## config.mk

```make
export PLATFORM = asap7
export DESIGN_NAME = hwrandom_pool
export DESIGN_NICKNAME = d
export VERILOG_FILES = /design/src/rtl/hwrandom_pool.sv
export SDC_FILE = /design/constraint.sdc
export NUM_CORES = 1
export LEC_CHECK = 0
export BUFFER_PORTS_ARGS = -buffer_cell BUFx4_ASAP7_75t_R
export CORE_ASPECT_RATIO = 1.2
export CORE_UTILIZATION = 45
export CORNER = BC
export DETAILED_ROUTE_END_ITERATION = 6
export GPL_ROUTABILITY_DRIVEN = 0
export HOLD_SLACK_MARGIN = 12.0
export PLACE_DENSITY = 0.67
export REMOVE_ABC_BUFFERS = 1
export SYNTH_ARGS = -nofsm -noshare
export SYNTH_HDL_FRONTEND = slang
export SYNTH_HIERARCHICAL = 1
export SYNTH_MINIMUM_KEEP_SIZE = 0
export SYNTH_SLANG_ARGS = --single-unit
```

## constraint.sdc

```tcl
# times in ps, capacitances in fF
create_clock -name clk -period 370 [get_ports clk]
set_input_delay 18.5 -clock clk [delete_from_list [all_inputs] [get_ports clk]]
set_output_delay 18.5 -clock clk [all_outputs]
set_load 2 [all_outputs]
```

## src/rtl/hwrandom_pool.sv

```systemverilog
// Purpose : XOR/sync raw oscillator bits, Von Neumann de-bias them, pack them into words, buffer the words, and dispatch them round-robin.
// Latency : raw input to de-biased bit is 2-3 cycles; last bit of a word to the earliest out_start is 2 cycles.
// Backpressure: dispatch waits on the current port while its out_ready is low; a push into a full FIFO is dropped.
// Ports   : clk, reset (async, active-low); raw_bits[NUM_SOURCES]; health_clear (pulse);
//           out_word/out_start[NUM_PORTS]/out_ready[NUM_PORTS] (start/ready transmitters); fifo_level; health_fail (sticky).
// Option  : define HWRANDOM_POOL_DROP_COUNT_EN to add drop_count[15:0], a saturating count of words dropped on a full FIFO.

module hwrandom_pool_fifo #(
    parameter int WIDTH = 8,
    parameter int DEPTH = 16
) (
    input  logic                   clk,
    input  logic                   reset,
    input  logic                   flush_i,
    input  logic                   push_vld_i,
    input  logic [WIDTH-1:0]       push_dat_i,
    input  logic                   pop_i,
    output logic [WIDTH-1:0]       head_dat_o,
    output logic [$clog2(DEPTH):0] level_o
);
    localparam int AW = $clog2(DEPTH);

    logic [WIDTH-1:0] mem_q [DEPTH];
    logic [AW-1:0]    wr_ptr_q;
    logic [AW-1:0]    rd_ptr_q;
    logic [AW:0]      level_q;
    logic             do_pop;
    logic             do_push;

    // A full FIFO still accepts a push when a pop happens in the same cycle.
    always_comb begin
        do_pop  = pop_i && (level_q != '0);
        do_push = push_vld_i && ((level_q != (AW+1)'(DEPTH)) || do_pop);
    end

    always_ff @(posedge clk or negedge reset) begin
        if (!reset) begin
            wr_ptr_q <= '0;
            rd_ptr_q <= '0;
            level_q  <= '0;
        end else if (flush_i) begin
            wr_ptr_q <= '0;
            rd_ptr_q <= '0;
            level_q  <= '0;
        end else begin
            if (do_push) wr_ptr_q <= wr_ptr_q + AW'(1);
            if (do_pop)  rd_ptr_q <= rd_ptr_q + AW'(1);
            level_q <= level_q + (AW+1)'(do_push) - (AW+1)'(do_pop);
        end
    end

    always_ff @(posedge clk) begin
        if (do_push && !flush_i) mem_q[wr_ptr_q] <= push_dat_i;
    end

    assign head_dat_o = mem_q[rd_ptr_q];
    assign level_o    = level_q;
endmodule

module hwrandom_pool #(
    parameter int NUM_SOURCES = 241,
    parameter int WORD_WIDTH  = 8,
    parameter int FIFO_DEPTH  = 16,
    parameter int NUM_PORTS   = 1,
    parameter int REP_LIMIT   = 32
) (
    input  logic                        clk,
    input  logic                        reset,
    input  logic [NUM_SOURCES-1:0]      raw_bits,
    input  logic                        health_clear,
    output logic [WORD_WIDTH-1:0]       out_word,
    output logic [NUM_PORTS-1:0]        out_start,
    input  logic [NUM_PORTS-1:0]        out_ready,
    output logic [$clog2(FIFO_DEPTH):0] fifo_level,
    output logic                        health_fail
`ifdef HWRANDOM_POOL_DROP_COUNT_EN
    ,
    output logic [15:0]                 drop_count
`endif
);
    localparam int CW = (WORD_WIDTH > 1) ? $clog2(WORD_WIDTH) : 1;
    localparam int RW = $clog2(REP_LIMIT + 1);
    localparam int PW = (NUM_PORTS > 1) ? $clog2(NUM_PORTS) : 1;
    localparam int LW = $clog2(FIFO_DEPTH) + 1;

    // Sampling and de-bias
    logic                  sync1_q, sync2_q;
    logic                  phase_q;
    logic                  a_q;
    logic                  bit_vld;
    logic                  bit_dat;

    // Health test
    logic                  last_bit_q;
    logic [RW-1:0]         run_q;
    logic [RW-1:0]         run_inc;
    logic                  trip;
    logic                  fail_q;

    // Word assembly
    logic [WORD_WIDTH-1:0] word_q;
    logic [CW-1:0]         cnt_q;
    logic                  push_q;
    logic                  push_vld;

    // Buffer and dispatch
    logic [WORD_WIDTH-1:0] fifo_head;
    logic [LW-1:0]         fifo_lvl;
    logic                  fire;
    logic [PW-1:0]         ptr_q;
    logic [NUM_PORTS-1:0]  out_start_q;
    logic [WORD_WIDTH-1:0] out_word_q;

    // The oscillators are unrelated to clk, so only the XOR is synchronised.
    always_ff @(posedge clk or negedge reset) begin
        if (!reset) begin
            sync1_q <= 1'b0;
            sync2_q <= 1'b0;
            phase_q <= 1'b0;
            a_q     <= 1'b0;
        end else begin
            sync1_q <= ^raw_bits;
            sync2_q <= sync1_q;
            phase_q <= ~phase_q;
            if (!phase_q) a_q <= sync2_q;
        end
    end

    // Phase 1 holds the second sample of the pair; an unequal pair yields its first sample.
    always_comb begin
        bit_vld = phase_q && (a_q != sync2_q);
        bit_dat = a_q;
    end

    // A run count of 0 means "no previous bit", so the next bit always starts a run of 1.
    always_comb begin
        run_inc = RW'(1);
        if ((run_q != '0) && (bit_dat == last_bit_q)) begin
            run_inc = (run_q == RW'(REP_LIMIT)) ? run_q : run_q + RW'(1);
        end
        trip = bit_vld && (run_inc == RW'(REP_LIMIT));
    end

    always_ff @(posedge clk or negedge reset) begin
        if (!reset) begin
            fail_q     <= 1'b0;
            run_q      <= '0;
            last_bit_q <= 1'b0;
        end else if (trip) begin
            // A trip wins over a simultaneous health_clear.
            fail_q     <= 1'b1;
            run_q      <= run_inc;
            last_bit_q <= bit_dat;
        end else if (health_clear) begin
            fail_q <= 1'b0;
            run_q  <= '0;
        end else if (bit_vld) begin
            run_q      <= run_inc;
            last_bit_q <= bit_dat;
        end
    end

    // Bits are packed LSB first; the completed word is pushed one cycle later.
    // Nothing is assembled while the health test is failed, so a cleared pool starts on a fresh word.
    always_ff @(posedge clk or negedge reset) begin
        if (!reset) begin
            word_q <= '0;
            cnt_q  <= '0;
            push_q <= 1'b0;
        end else begin
            push_q <= 1'b0;
            if (trip || health_clear) begin
                cnt_q <= '0;
            end else if (bit_vld && !fail_q) begin
                word_q[cnt_q] <= bit_dat;
                if (cnt_q == CW'(WORD_WIDTH - 1)) begin
                    cnt_q  <= '0;
                    push_q <= 1'b1;
                end else begin
                    cnt_q <= cnt_q + CW'(1);
                end
            end
        end
    end

    assign push_vld = push_q && !fail_q;

    hwrandom_pool_fifo #(
        .WIDTH (WORD_WIDTH),
        .DEPTH (FIFO_DEPTH)
    ) u_fifo (
        .clk        (clk),
        .reset      (reset),
        .flush_i    (trip),
        .push_vld_i (push_vld),
        .push_dat_i (word_q),
        .pop_i      (fire),
        .head_dat_o (fifo_head),
        .level_o    (fifo_lvl)
    );

    // A start in the previous cycle blocks dispatch, so starts never land back to back.
    // The pointer only moves on a send, so a busy port is waited on rather than skipped.
    always_comb begin
        fire = (fifo_lvl != '0) && out_ready[ptr_q] && !fail_q && (out_start_q == '0);
    end

    always_ff @(posedge clk or negedge reset) begin
        if (!reset) begin
            ptr_q       <= '0;
            out_start_q <= '0;
            out_word_q  <= '0;
        end else begin
            out_start_q <= '0;
            if (fire) begin
                out_start_q <= NUM_PORTS'(1) << ptr_q;
                out_word_q  <= fifo_head;
                ptr_q       <= (ptr_q == PW'(NUM_PORTS - 1)) ? '0 : ptr_q + PW'(1);
            end
        end
    end

`ifdef HWRANDOM_POOL_DROP_COUNT_EN
    logic [15:0] drop_q;
    logic        drop;

    // Full and no pop this cycle is exactly when the FIFO refuses the push.
    always_comb begin
        drop = push_vld && (fifo_lvl == LW'(FIFO_DEPTH)) && !fire;
    end

    always_ff @(posedge clk or negedge reset) begin
        if (!reset) begin
            drop_q <= '0;
        end else if (health_clear) begin
            drop_q <= '0;
        end else if (drop && (drop_q != 16'hFFFF)) begin
            drop_q <= drop_q + 16'd1;
        end
    end

    assign drop_count = drop_q;
`endif

    assign out_word    = out_word_q;
    assign out_start   = out_start_q;
    assign fifo_level  = fifo_lvl;
    assign health_fail = fail_q;
endmodule

```

==> impl_metrics.toml, run 1 <==
[status]
status = "complete, no violations"

[timing]
worst_slew_pin_slew_ps = 173.2
period_minus_slack_ps = 331.9
max_freq_mhz = 3013
report.final.hold_viol_count = 0
slew_headroom_pct = 45.89
tns_ps = 0
rsz0062_at_grt = "no"
skew_ps = 3.893
setup_viol = 0
worst_slack_ps = 38.14
fin_crit_sh_pct = 89.69
slew_viol_final = 0

[cts]
cts-resized-gates = 0
insertion_delay_ps = 63
clock_path_buffers = 2
path_clk_slew_ps = 13
root_buffer = "BUFx4"
cts.sinks = 174
cts_max_level = 4
cts_tree = "done"
numCtsBuffers = 17

[pwr]
pwr-share-clk_pct = 20.2
intPower_mw = 2.240
pwr-share-comb_pct = 54.3
vdd_drop_max_v = 0.006814
switchingPower_mw = 1.100
power_leakage_nw = 142.7
p_per_area_nw_per_um2 = 16560
seqPwrFrac_pct = 25.5
swShare_pct = 32.93

[synth]
synth_area_um2 = 165.2
synth_cell_types = 32
yosys_warnings = 33
synth_top_area_cell = "DFFHQNx1"
syn_avg_cell_area_um2 = 0.1310
synth_top_area_share_pct = 22.60
ys_ff_latch = 174
syn_inst = 1261
yosysSeqAreaShare_pct = 33.16
synth_flop_cell = "DFFHQNx1"
synth.area.top_cells = "DFFHQNx1, XNOR2x2, DFFASRHQNx1"
async_reset_ff_share_pct = 26.44

[cells_and_area]
drive_gt1_share_pct = 44.27
area_delta_synth_final_pct = 22.11
fillers = 1846
antenna_cells = 0
layout.nets = 1794
design_area_um2 = 201.7

[critical_path]
crit_family = "simple AND/OR/NAND/NOR gates"
cp.required_ps = 429
reg2reg_depth = 10
cp.arrival_ps = 390
criticalPathCategory = "register to register"
crit_chain = "OR4x1, AND3x1, AO21x1, OA211x2, AND2x2, INVx1, AND4x1, BUFx3, NAND2x1, AO21x1"
regToRegEndpoint = "u_fifo/mem_q[4][2]"
max_stage_delay_ps = 58
reg2reg_from = "run_q[1]"
start_kind = "register"
r2r_slack_ps = 38
slowest_stage = "DFFASRHQNx1"
cp.buffers_inverters = 2
crit_fanout = 36
path_common_cell = "AO21x1"
cp-end-kind = "register"

[min_path]
min_path_type = "input pin to async pin"

[die]
start_util_pct = 45.55
rows = 77
design.core.area_um2 = 362.6
boundaryPins = 260
die_y_um = 22.99
die-area_um2 = 448.0
fp.dieW_um = 19.49

[place]
placed_area_um2 = 195.2
hpwlAfterDp_mm = 2.905
place_ws_ps = 45.06
io_buffers = 259

[drt]
via_count = 11540
drtIter0Drc = 269
drtPass1Iterations = 4
dr_wl_m4_um = 594
totalWireLength_mm = 3.719
antenna_left = 0
wl_m2_mm = 1.202
routedWlPerCell_um = 2.169
drc = 0
wl_m3_mm = 1.851
via_per_inst = 6.729

[global_route]
overflow = 0
grt_max_degree = 47
grt_pass1_vias = 11230
grt_pass1_wl_mm = 5.743
grt.total_usage_pct = 10.07

[job]
cap_violations = 0
[worst register-to-register path, stage by stage (launching register included)]
cell and delay [ps]:
DFFASRHQNx1 58, OR4x1 41, AND3x1 17, AO21x1 15, OA211x2 27, AND2x2 20
INVx1 23, AND4x1 27, BUFx3 34, NAND2x1 42, AO21x1 23
[flip-flops by register name (all words and copies together), names as in the netlist, 3 cells and up]
| signal | flops |
|---|---|
| u_fifo/wr_ptr_q | 4 |
| out_word | 8 |
| u_fifo/mem_q | 128 |
| u_fifo/rd_ptr_q | 4 |
| cnt_q | 3 |
| u_fifo/level_o | 5 |
| word_q | 8 |
| run_q | 6 |
[cell usage in the layout, fill, tap and decap left out, types with 3 or more instances in the layout]
cell         instances
AND2x2              14
AND3x1             115
AND4x1              10
AO21x1             142
AOI211x1             5
AOI21x1             34
BUFx10              16
BUFx2               11
BUFx3               20
BUFx4              260
BUFx6f               4
DFFASRHQNx1         46
DFFHQNx1           128
INVx1              173
INVx4                3
INVx5                3
NAND2x1             87
NOR2x1              30
OA211x2             69
OA21x2              18
OA33x2               9
OAI21x1              4
OR2x2                5
OR3x1               20
OR4x1               19
TIEHIx1             46
XNOR2x1              6
XNOR2x2            217
XOR2x2              30
[power by group through the flow]
stage / clock (mW) / sequential [mW] / combinational, mW
6_report: 0.674 / 0.853 / 1.81
5_1_grt: 0.697 / 0.857 / 1.89
4_1_cts: 0.680 / 0.853 / 1.82
3_5_place_dp: 0 / 0.874 / 1.82
3_3_place_gp: 0 / 0.872 / 1.81
2_1_floorplan: 0 / 0.950 / 1.58
[synthesized netlist by cell type, types with 4 or more instances]
cell / count
DFFASRHQNx1: 46
DFFHQNx1: 128
OR4x1: 19
OA21x2: 18
BUFx2: 63
AOI21x1: 34
OR3x1: 20
BUFx3: 6
OA211x2: 69
NAND2x1: 87
AO21x1: 142
AND2x2: 14
OR2x2: 5
OAI21x1: 4
XOR2x2: 30
AND4x1: 10
XNOR2x1: 6
OA33x2: 9
AND3x1: 115
NOR2x1: 30
XNOR2x2: 217
INVx1: 173
AOI211x1: 5
[layer usage]
metal | GRT usage, % | part of all wire, %
M2 | 18.94 | 32
M3 | 21.10 | 50
M4 | 7.220 | 16
M5 | 1.996 | 1.9
M6 | 0 | 0
M7 | 0 | 0
[per-stage QoR]
step	cells	power (mW)	hold slack [ps]	util, %
final	1715	3.340	18.89	55.62
after global routing	1715	3.439	22.41	55.62
after CTS	1714	3.356	13.80	55.60
after detailed placement	1673	2.692	32.29	53.84
after global placement	1673	2.681	32.11	53.84
after floorplan	1236	2.531	1.597	-
[how the worst max path moves through the flow]
stage,start,endpoint,slack (ps),cells past startpoint
2_1_floorplan,u_fifo/level_o[1],u_fifo/mem_q[0][0],-99,7
3_3_place_gp,run_q[0],u_fifo/mem_q[4][6],49,10
3_5_place_dp,u_fifo/level_o[2],u_fifo/mem_q[2][7],45,7
4_1_cts,run_q[1],u_fifo/mem_q[8][5],47,10
5_1_grt,run_q[1],u_fifo/mem_q[4][2],31,10
6_report,run_q[1],u_fifo/mem_q[4][2],38,10
[timing repair]
| item | in CTS | in global routing |
|---|---|---|
| endpoints found under the hold margin | 57 | 2 |
| setup buffers | 0 | 0 |
| endpoints found under the setup margin | 0 | 0 |
| hold buffers | 9 | 1 |
[final cells by class]
type                       count  area (µm²)  area share, %
clock buffer                  23       4.899          2.429
clock inverter                 9      0.8311         0.4121
inverter                     173       7.567          3.752
multi-input combinational    843       97.63          48.41
sequential                   174       54.76          27.15
tap                          154       4.491          2.227
tie                           46       2.012         0.9976
timing repair buffer         293       29.50          14.62
[cell families (layout without fill, tap and decap cells)]
kind of cell | Yosys count | after routing | share of synthesized area [%]
flip-flops | 174 | 174 | 33.16
other | 2 | 46 | 0.05297
buffers and inverters | 242 | 498 | 7.680
XOR/XNOR | 253 | 253 | 24.62
AND/OR/NAND/NOR | 305 | 305 | 16.56
AO/OA/AOI/OAI | 284 | 284 | 17.81
adder cells (fa/ha/maj) | 1 | 1 | 0.1236
Note: power is estimated with default switching activity, not from simulation.
==> inputs of run 2 (changes only) <==
- CORE_ASPECT_RATIO: 1.2 -> unset
- REMOVE_ABC_BUFFERS: 1 -> unset
==> run 2 against run 1 <==
Sequential cell count did not move; highest routed layer unchanged; first-iteration DRC count increased by 19%; clock-buffer cell count is the same; fmax is 0.46% higher; non-clock buffer count down 7; utilization up 0.20 points; sequential power fell by 1%; cell area is the same; register-to-register slack gained 2 ps; largest power group unchanged; clock skew up 0.48 ps; total power up 2.9%; wire length shrank 1.3%.
==> impl_metrics.toml, run 2 (synthesized netlist as in run 1, its figures left out) <==
[pwr]
pwr-share-comb_pct = 54.8
swShare_pct = 33.70
vdd_drop_max_v = 0.006420
pwr-share-clk_pct = 20.7
power_leakage_nw = 142.5
seqPwrFrac_pct = 24.5
p_per_area_nw_per_um2 = 17050
switchingPower_mw = 1.159
intPower_mw = 2.279

[cells_and_area]
multi_input_area_um2 = 97.63
register_area_um2 = 54.76
layout_common_cells = "BUFx4, XNOR2x2, INVx1, AO21x1, DFFHQNx1"
largest_reg_flops = 128
regMostFlops = "u_fifo/mem_q"
drive_gt1_share_pct = 44.02
layout.nets = 1787
antenna_cells = 0
area_delta_synth_final_pct = 22.11
fillers = 1851
layout_commonest_cell = "BUFx4"
design_area_um2 = 201.7

[critical_path]
crit_fanout = 36
cp.required_ps = 424
cp.arrival_ps = 385
crit_chain = "INVx1, OR5x1, AND4x1, NOR2x1, AOI211x1, BUFx3, NAND2x1, AO21x1"
max_stage_delay_ps = 59
cp-end-kind = "register"
slowest_stage = "DFFASRHQNx1"
criticalPathCategory = "register to register"
cp.buffers_inverters = 2
start_kind = "register"
crit_family = "simple AND/OR/NAND/NOR gates"

[timing]
skew_ps = 4.375
fin_crit_sh_pct = 89.28
slew_headroom_pct = 33.64
worst_slew_pin_slew_ps = 212.4
setup_viol = 0
period_minus_slack_ps = 330.3
rsz0062_at_grt = "no"
tns_ps = 0
max_freq_mhz = 3027
report.final.hold_viol_count = 0
slew_viol_final = 0

[place]
hpwlAfterDp_mm = 2.811
placed_area_um2 = 194.2
io_buffers = 259

[cts]
cts.sinks = 174
cts-resized-gates = 0
cts_max_level = 4
cts_setup_buffers = 0
insertion_delay_ps = 64
path_clk_slew_ps = 13
numCtsBuffers = 17
cts_tree = "done"
root_buffer = "BUFx4"
clock_path_buffers = 2

[drt]
wl_m3_mm = 1.653
drtPass1Iterations = 4
antenna_left = 0
routedWlPerCell_um = 2.167
via_per_inst = 6.838
via_count = 11580
drc = 0
dr_wl_m4_um = 574
wl_m2_mm = 1.321
drtIter0Drc = 321
totalWireLength_mm = 3.671

[die]
die_y_um = 21.16
fp.dieW_um = 21.16
start_util_pct = 45.71
boundaryPins = 260
design.core.area_um2 = 361.3
die-area_um2 = 447.6
rows = 70

[min_path]
min_path_type = "input pin to async pin"

[global_route]
grt_pass1_wl_mm = 5.713
grt_pass1_vias = 10960
grt.total_usage_pct = 9.885
grt_max_degree = 102
overflow = 0

[job]
cap_violations = 0

[status]
status = "complete, no violations"
-- run 2: timing repair --
| item | 4_1_cts | 5_1_grt |
|---|---|---|
| setup endpoints to repair | 0 | 0 |
| endpoints found under the hold margin | 58 | 0 |
| hold buffers | 11 | 0 |
-- run 2: worst min-delay path, delay by kind of cell --
kind / cells / cell delay, ps
buffers and inverters: 4 / 91
-- run 2: final cells by class --
| cell class | count | area share [%] |
|---|---|---|
| tap | 140 | 2.024 |
| timing repair buffer | 286 | 14.34 |
| inverter | 173 | 3.752 |
| clock inverter | 9 | 0.8169 |
| clock buffer | 23 | 2.508 |
| sequential | 174 | 27.15 |
| multi-input combinational | 843 | 48.41 |
| tie | 46 | 0.9976 |
-- run 2: final timing paths --
kind	cells past startpoint	slack [ps]	end	from
worst max-delay path	8	40	u_fifo/mem_q[7][2]	u_fifo/level_o[0]
worst min-delay path	4	16	sync1_q	reset
worst max register to register	8	40	u_fifo/mem_q[7][2]	u_fifo/level_o[0]
worst min register to register	1	29	sync2_q	sync1_q
max in group asynchronous	4	311	out_word[5]	reset
min in group clk	5	23	out_start	out_ready
-- run 2: metal layers --
metal  vias to the layer above  share of wire [%]  track usage [%]
M5                           0                3.3            2.598
M6                           0                  0                0
M1                        4644                  -                -
M4                         119                 16            6.059
M3                         798                 45            18.48
M7                           -                  0                0
M2                        6022                 36            21.57
-- run 2: power by group through the flow --
stage,combinational [mW],clock [mW],sequential [mW]
2_1_floorplan,1.56,0,0.833
3_3_place_gp,1.86,0,0.861
3_5_place_dp,1.86,0,0.863
4_1_cts,1.87,0.716,0.842
5_1_grt,1.94,0.737,0.845
6_report,1.88,0.712,0.841
-- run 2: stage by stage --
step / hold slack, ps / cells / setup WS (ps) / util (%) / total power [mW]
after floorplan: 1.597 / 1305 / 21.62 / - / 2.395
after global placement: 31.74 / 1651 / 53.41 / 53.75 / 2.719
after detailed placement: 31.92 / 1651 / 49.19 / 53.75 / 2.725
after CTS: 22.28 / 1694 / 50.73 / 55.82 / 3.427
after global routing: 21.31 / 1694 / 33.28 / 55.82 / 3.523
final: 16.03 / 1694 / 39.66 / 55.82 / 3.438
==> inputs of run 3 (changes only) <==
- GPL_TIMING_DRIVEN: unset -> 0
==> run 3 against run 2 <==
Fmax fell by 5.8%; hold slack worse by 1.5 ps; die area unchanged; combinational power about the same; wire length grew 6.2%; setup slack worse by 20 ps; sequential share of layout area is 0.44 points lower; clock-buffer cell count decreased by 2; utilization grew 0.92 points; via count up 5.2%; cell area rose by 1.7%; critical path depth grew 5; largest cell class unchanged.
==> impl_metrics.toml, run 3 (synthesized netlist as in run 1, its figures left out) <==
[pwr]
p_per_area_nw_per_um2 = 16490
power_leakage_nw = 145.0
vdd_drop_max_v = 0.005995

[cells_and_area]
antenna_cells = 0
design_area_um2 = 205.0
layout_common_cells = "BUFx4, XNOR2x2, INVx1, AO21x1, DFFHQNx1"
layout_commonest_cell = "BUFx4"
final_cells = 1747
fillers = 1924
area_delta_synth_final_pct = 24.14
drive_gt1_share_pct = 46.11
largest_reg_flops = 128
layout.nets = 1840
regMostFlops = "u_fifo/mem_q"

[critical_path]
cp.required_ps = 419
crit_family = "buffers and inverters"
slowest_stage = "DFFASRHQNx1"
crit_chain = "BUFx2, INVx1, OR5x1, AND4x1, BUFx2, INVx2, NOR3x1, INVx1, FAx1, OR4x1, OA21x2, XNOR2x2, AND2x2"
criticalPathCategory = "register to register"
start_kind = "register"
cp_num_cells = 13
max_stage_delay_ps = 48
reg2reg_depth = 13
cp.arrival_ps = 399
regToRegEndpoint = "u_fifo/level_o[4]"
r2r_slack_ps = 19
reg2reg_from = "u_fifo/level_o[1]"
cp-end-kind = "register"
cp.buffers_inverters = 5
crit_fanout = 21

[min_path]
holdCritStartpoint = "out_ready"
hold_end = "out_start"
min_path_type = "input pin to register"
worst_hold_path.num_cells = 4

[drt]
via_per_inst = 6.973
wl_m3_mm = 1.770
antenna_left = 0
via_count = 12180
totalWireLength_mm = 3.898
drtPass1Iterations = 4
wl_m2_mm = 1.357
dr_wl_m4_um = 637
drtIter0Drc = 215
routedWlPerCell_um = 2.231
drc = 0

[place]
placed_area_um2 = 197.5
io_buffers = 258
dp.cells = 1703
hpwlAfterDp_mm = 3.145

[die]
boundaryPins = 260
design.core.area_um2 = 361.3
fp.dieW_um = 21.16
die-area_um2 = 447.6
die_y_um = 21.16
rows = 70
start_util_pct = 45.71

[timing]
setup_viol = 0
slew_headroom_pct = 47.80
report.final.hold_viol_count = 0
max_freq_mhz = 2853
hold_ws_ps = 14.53
rsz0062_at_grt = "no"
skew_ps = 4.539
period_minus_slack_ps = 350.5
slew_viol_final = 0
worst_slew_pin_slew_ps = 167.1
fin_crit_sh_pct = 94.73

[job]
cap_violations = 0

[global_route]
grt_pass1_wl_mm = 6.031
grt_max_degree = 47
grt_pass1_vias = 11580
overflow = 0
grt.total_usage_pct = 10.53

[cts]
path_clk_slew_ps = 13
cts.sinks = 174
cts_tree = "done"
numCtsBuffers = 17
root_buffer = "BUFx4"
clock_path_buffers = 2
insertion_delay_ps = 64
cts_max_level = 4

[status]
status = "complete, no violations"
## run 3: timing repair
action	4_1_cts	5_1_grt
hold endpoints to repair	56	8
pin swaps	3	6
hold buffers	7	2
gates resized for setup	1	3
endpoints found under the setup margin	44	129
setup buffers	0	4
## run 3: area by class of cell
class	count	area [µm²]	area share, %
Tie cell	46	2.012	0.9814
Timing Repair Buffer	271	27.57	13.45
Buffer	68	5.045	2.461
Tap cell	140	4.082	1.991
Multi-Input combinational cell	843	97.80	47.70
Sequential cell	174	54.76	26.71
Inverter	173	7.582	3.698
Clock buffer	21	4.389	2.141
Clock inverter	11	1.779	0.8676
## run 3: per-stage QoR
| step | util [%] | power (mW) | setup TNS [ps] | setup WS (ps) |
|---|---|---|---|---|
| 2_1_floorplan | - | 2.395 | 0 | 21.62 |
| 3_3_place_gp | 54.67 | 2.728 | -149.3 | -6.660 |
| 3_5_place_dp | 54.67 | 2.735 | -175.2 | -6.717 |
| 4_1_cts | 56.52 | 3.386 | -0.5175 | -0.5175 |
| 5_1_grt | 56.75 | 3.476 | 0 | 2.877 |
| 6_report | 56.75 | 3.380 | 0 | 19.48 |
## run 3: worst min-delay path: stages
cell and delay (ps):
BUFx2 10, BUFx4 17, AND4x1 11, BUFx2 28
## run 3: where the power goes
group          switching, mW  internal, mW
clock network          0.306         0.358
logic                  0.796          1.10
registers             0.0491         0.770
total                   1.15          2.23
## run 3: per-layer routing
layer  vias to the layer above  share of wire, %  GRT usage [%]
M3                         927                45          20.15
M7                           -                 0              0
M6                           0                 0              0
M4                         115                16          6.308
M2                        6390                35          22.47
M1                        4750                 -              -
M5                           0               3.4          2.867
## run 3: worst max path at each step
stage / start / to / slack, ps
after floorplan: u_fifo/level_o[1] / u_fifo/level_o[4] / 22
after global placement: u_fifo/level_o[1] / u_fifo/mem_q[9][5] / -7
after detailed placement: u_fifo/level_o[1] / u_fifo/mem_q[9][5] / -7
after CTS: u_fifo/level_o[1] / u_fifo/mem_q[9][5] / -0.5
after global routing: u_fifo/level_o[1] / u_fifo/level_o[4] / 3
final: u_fifo/level_o[1] / u_fifo/level_o[4] / 19
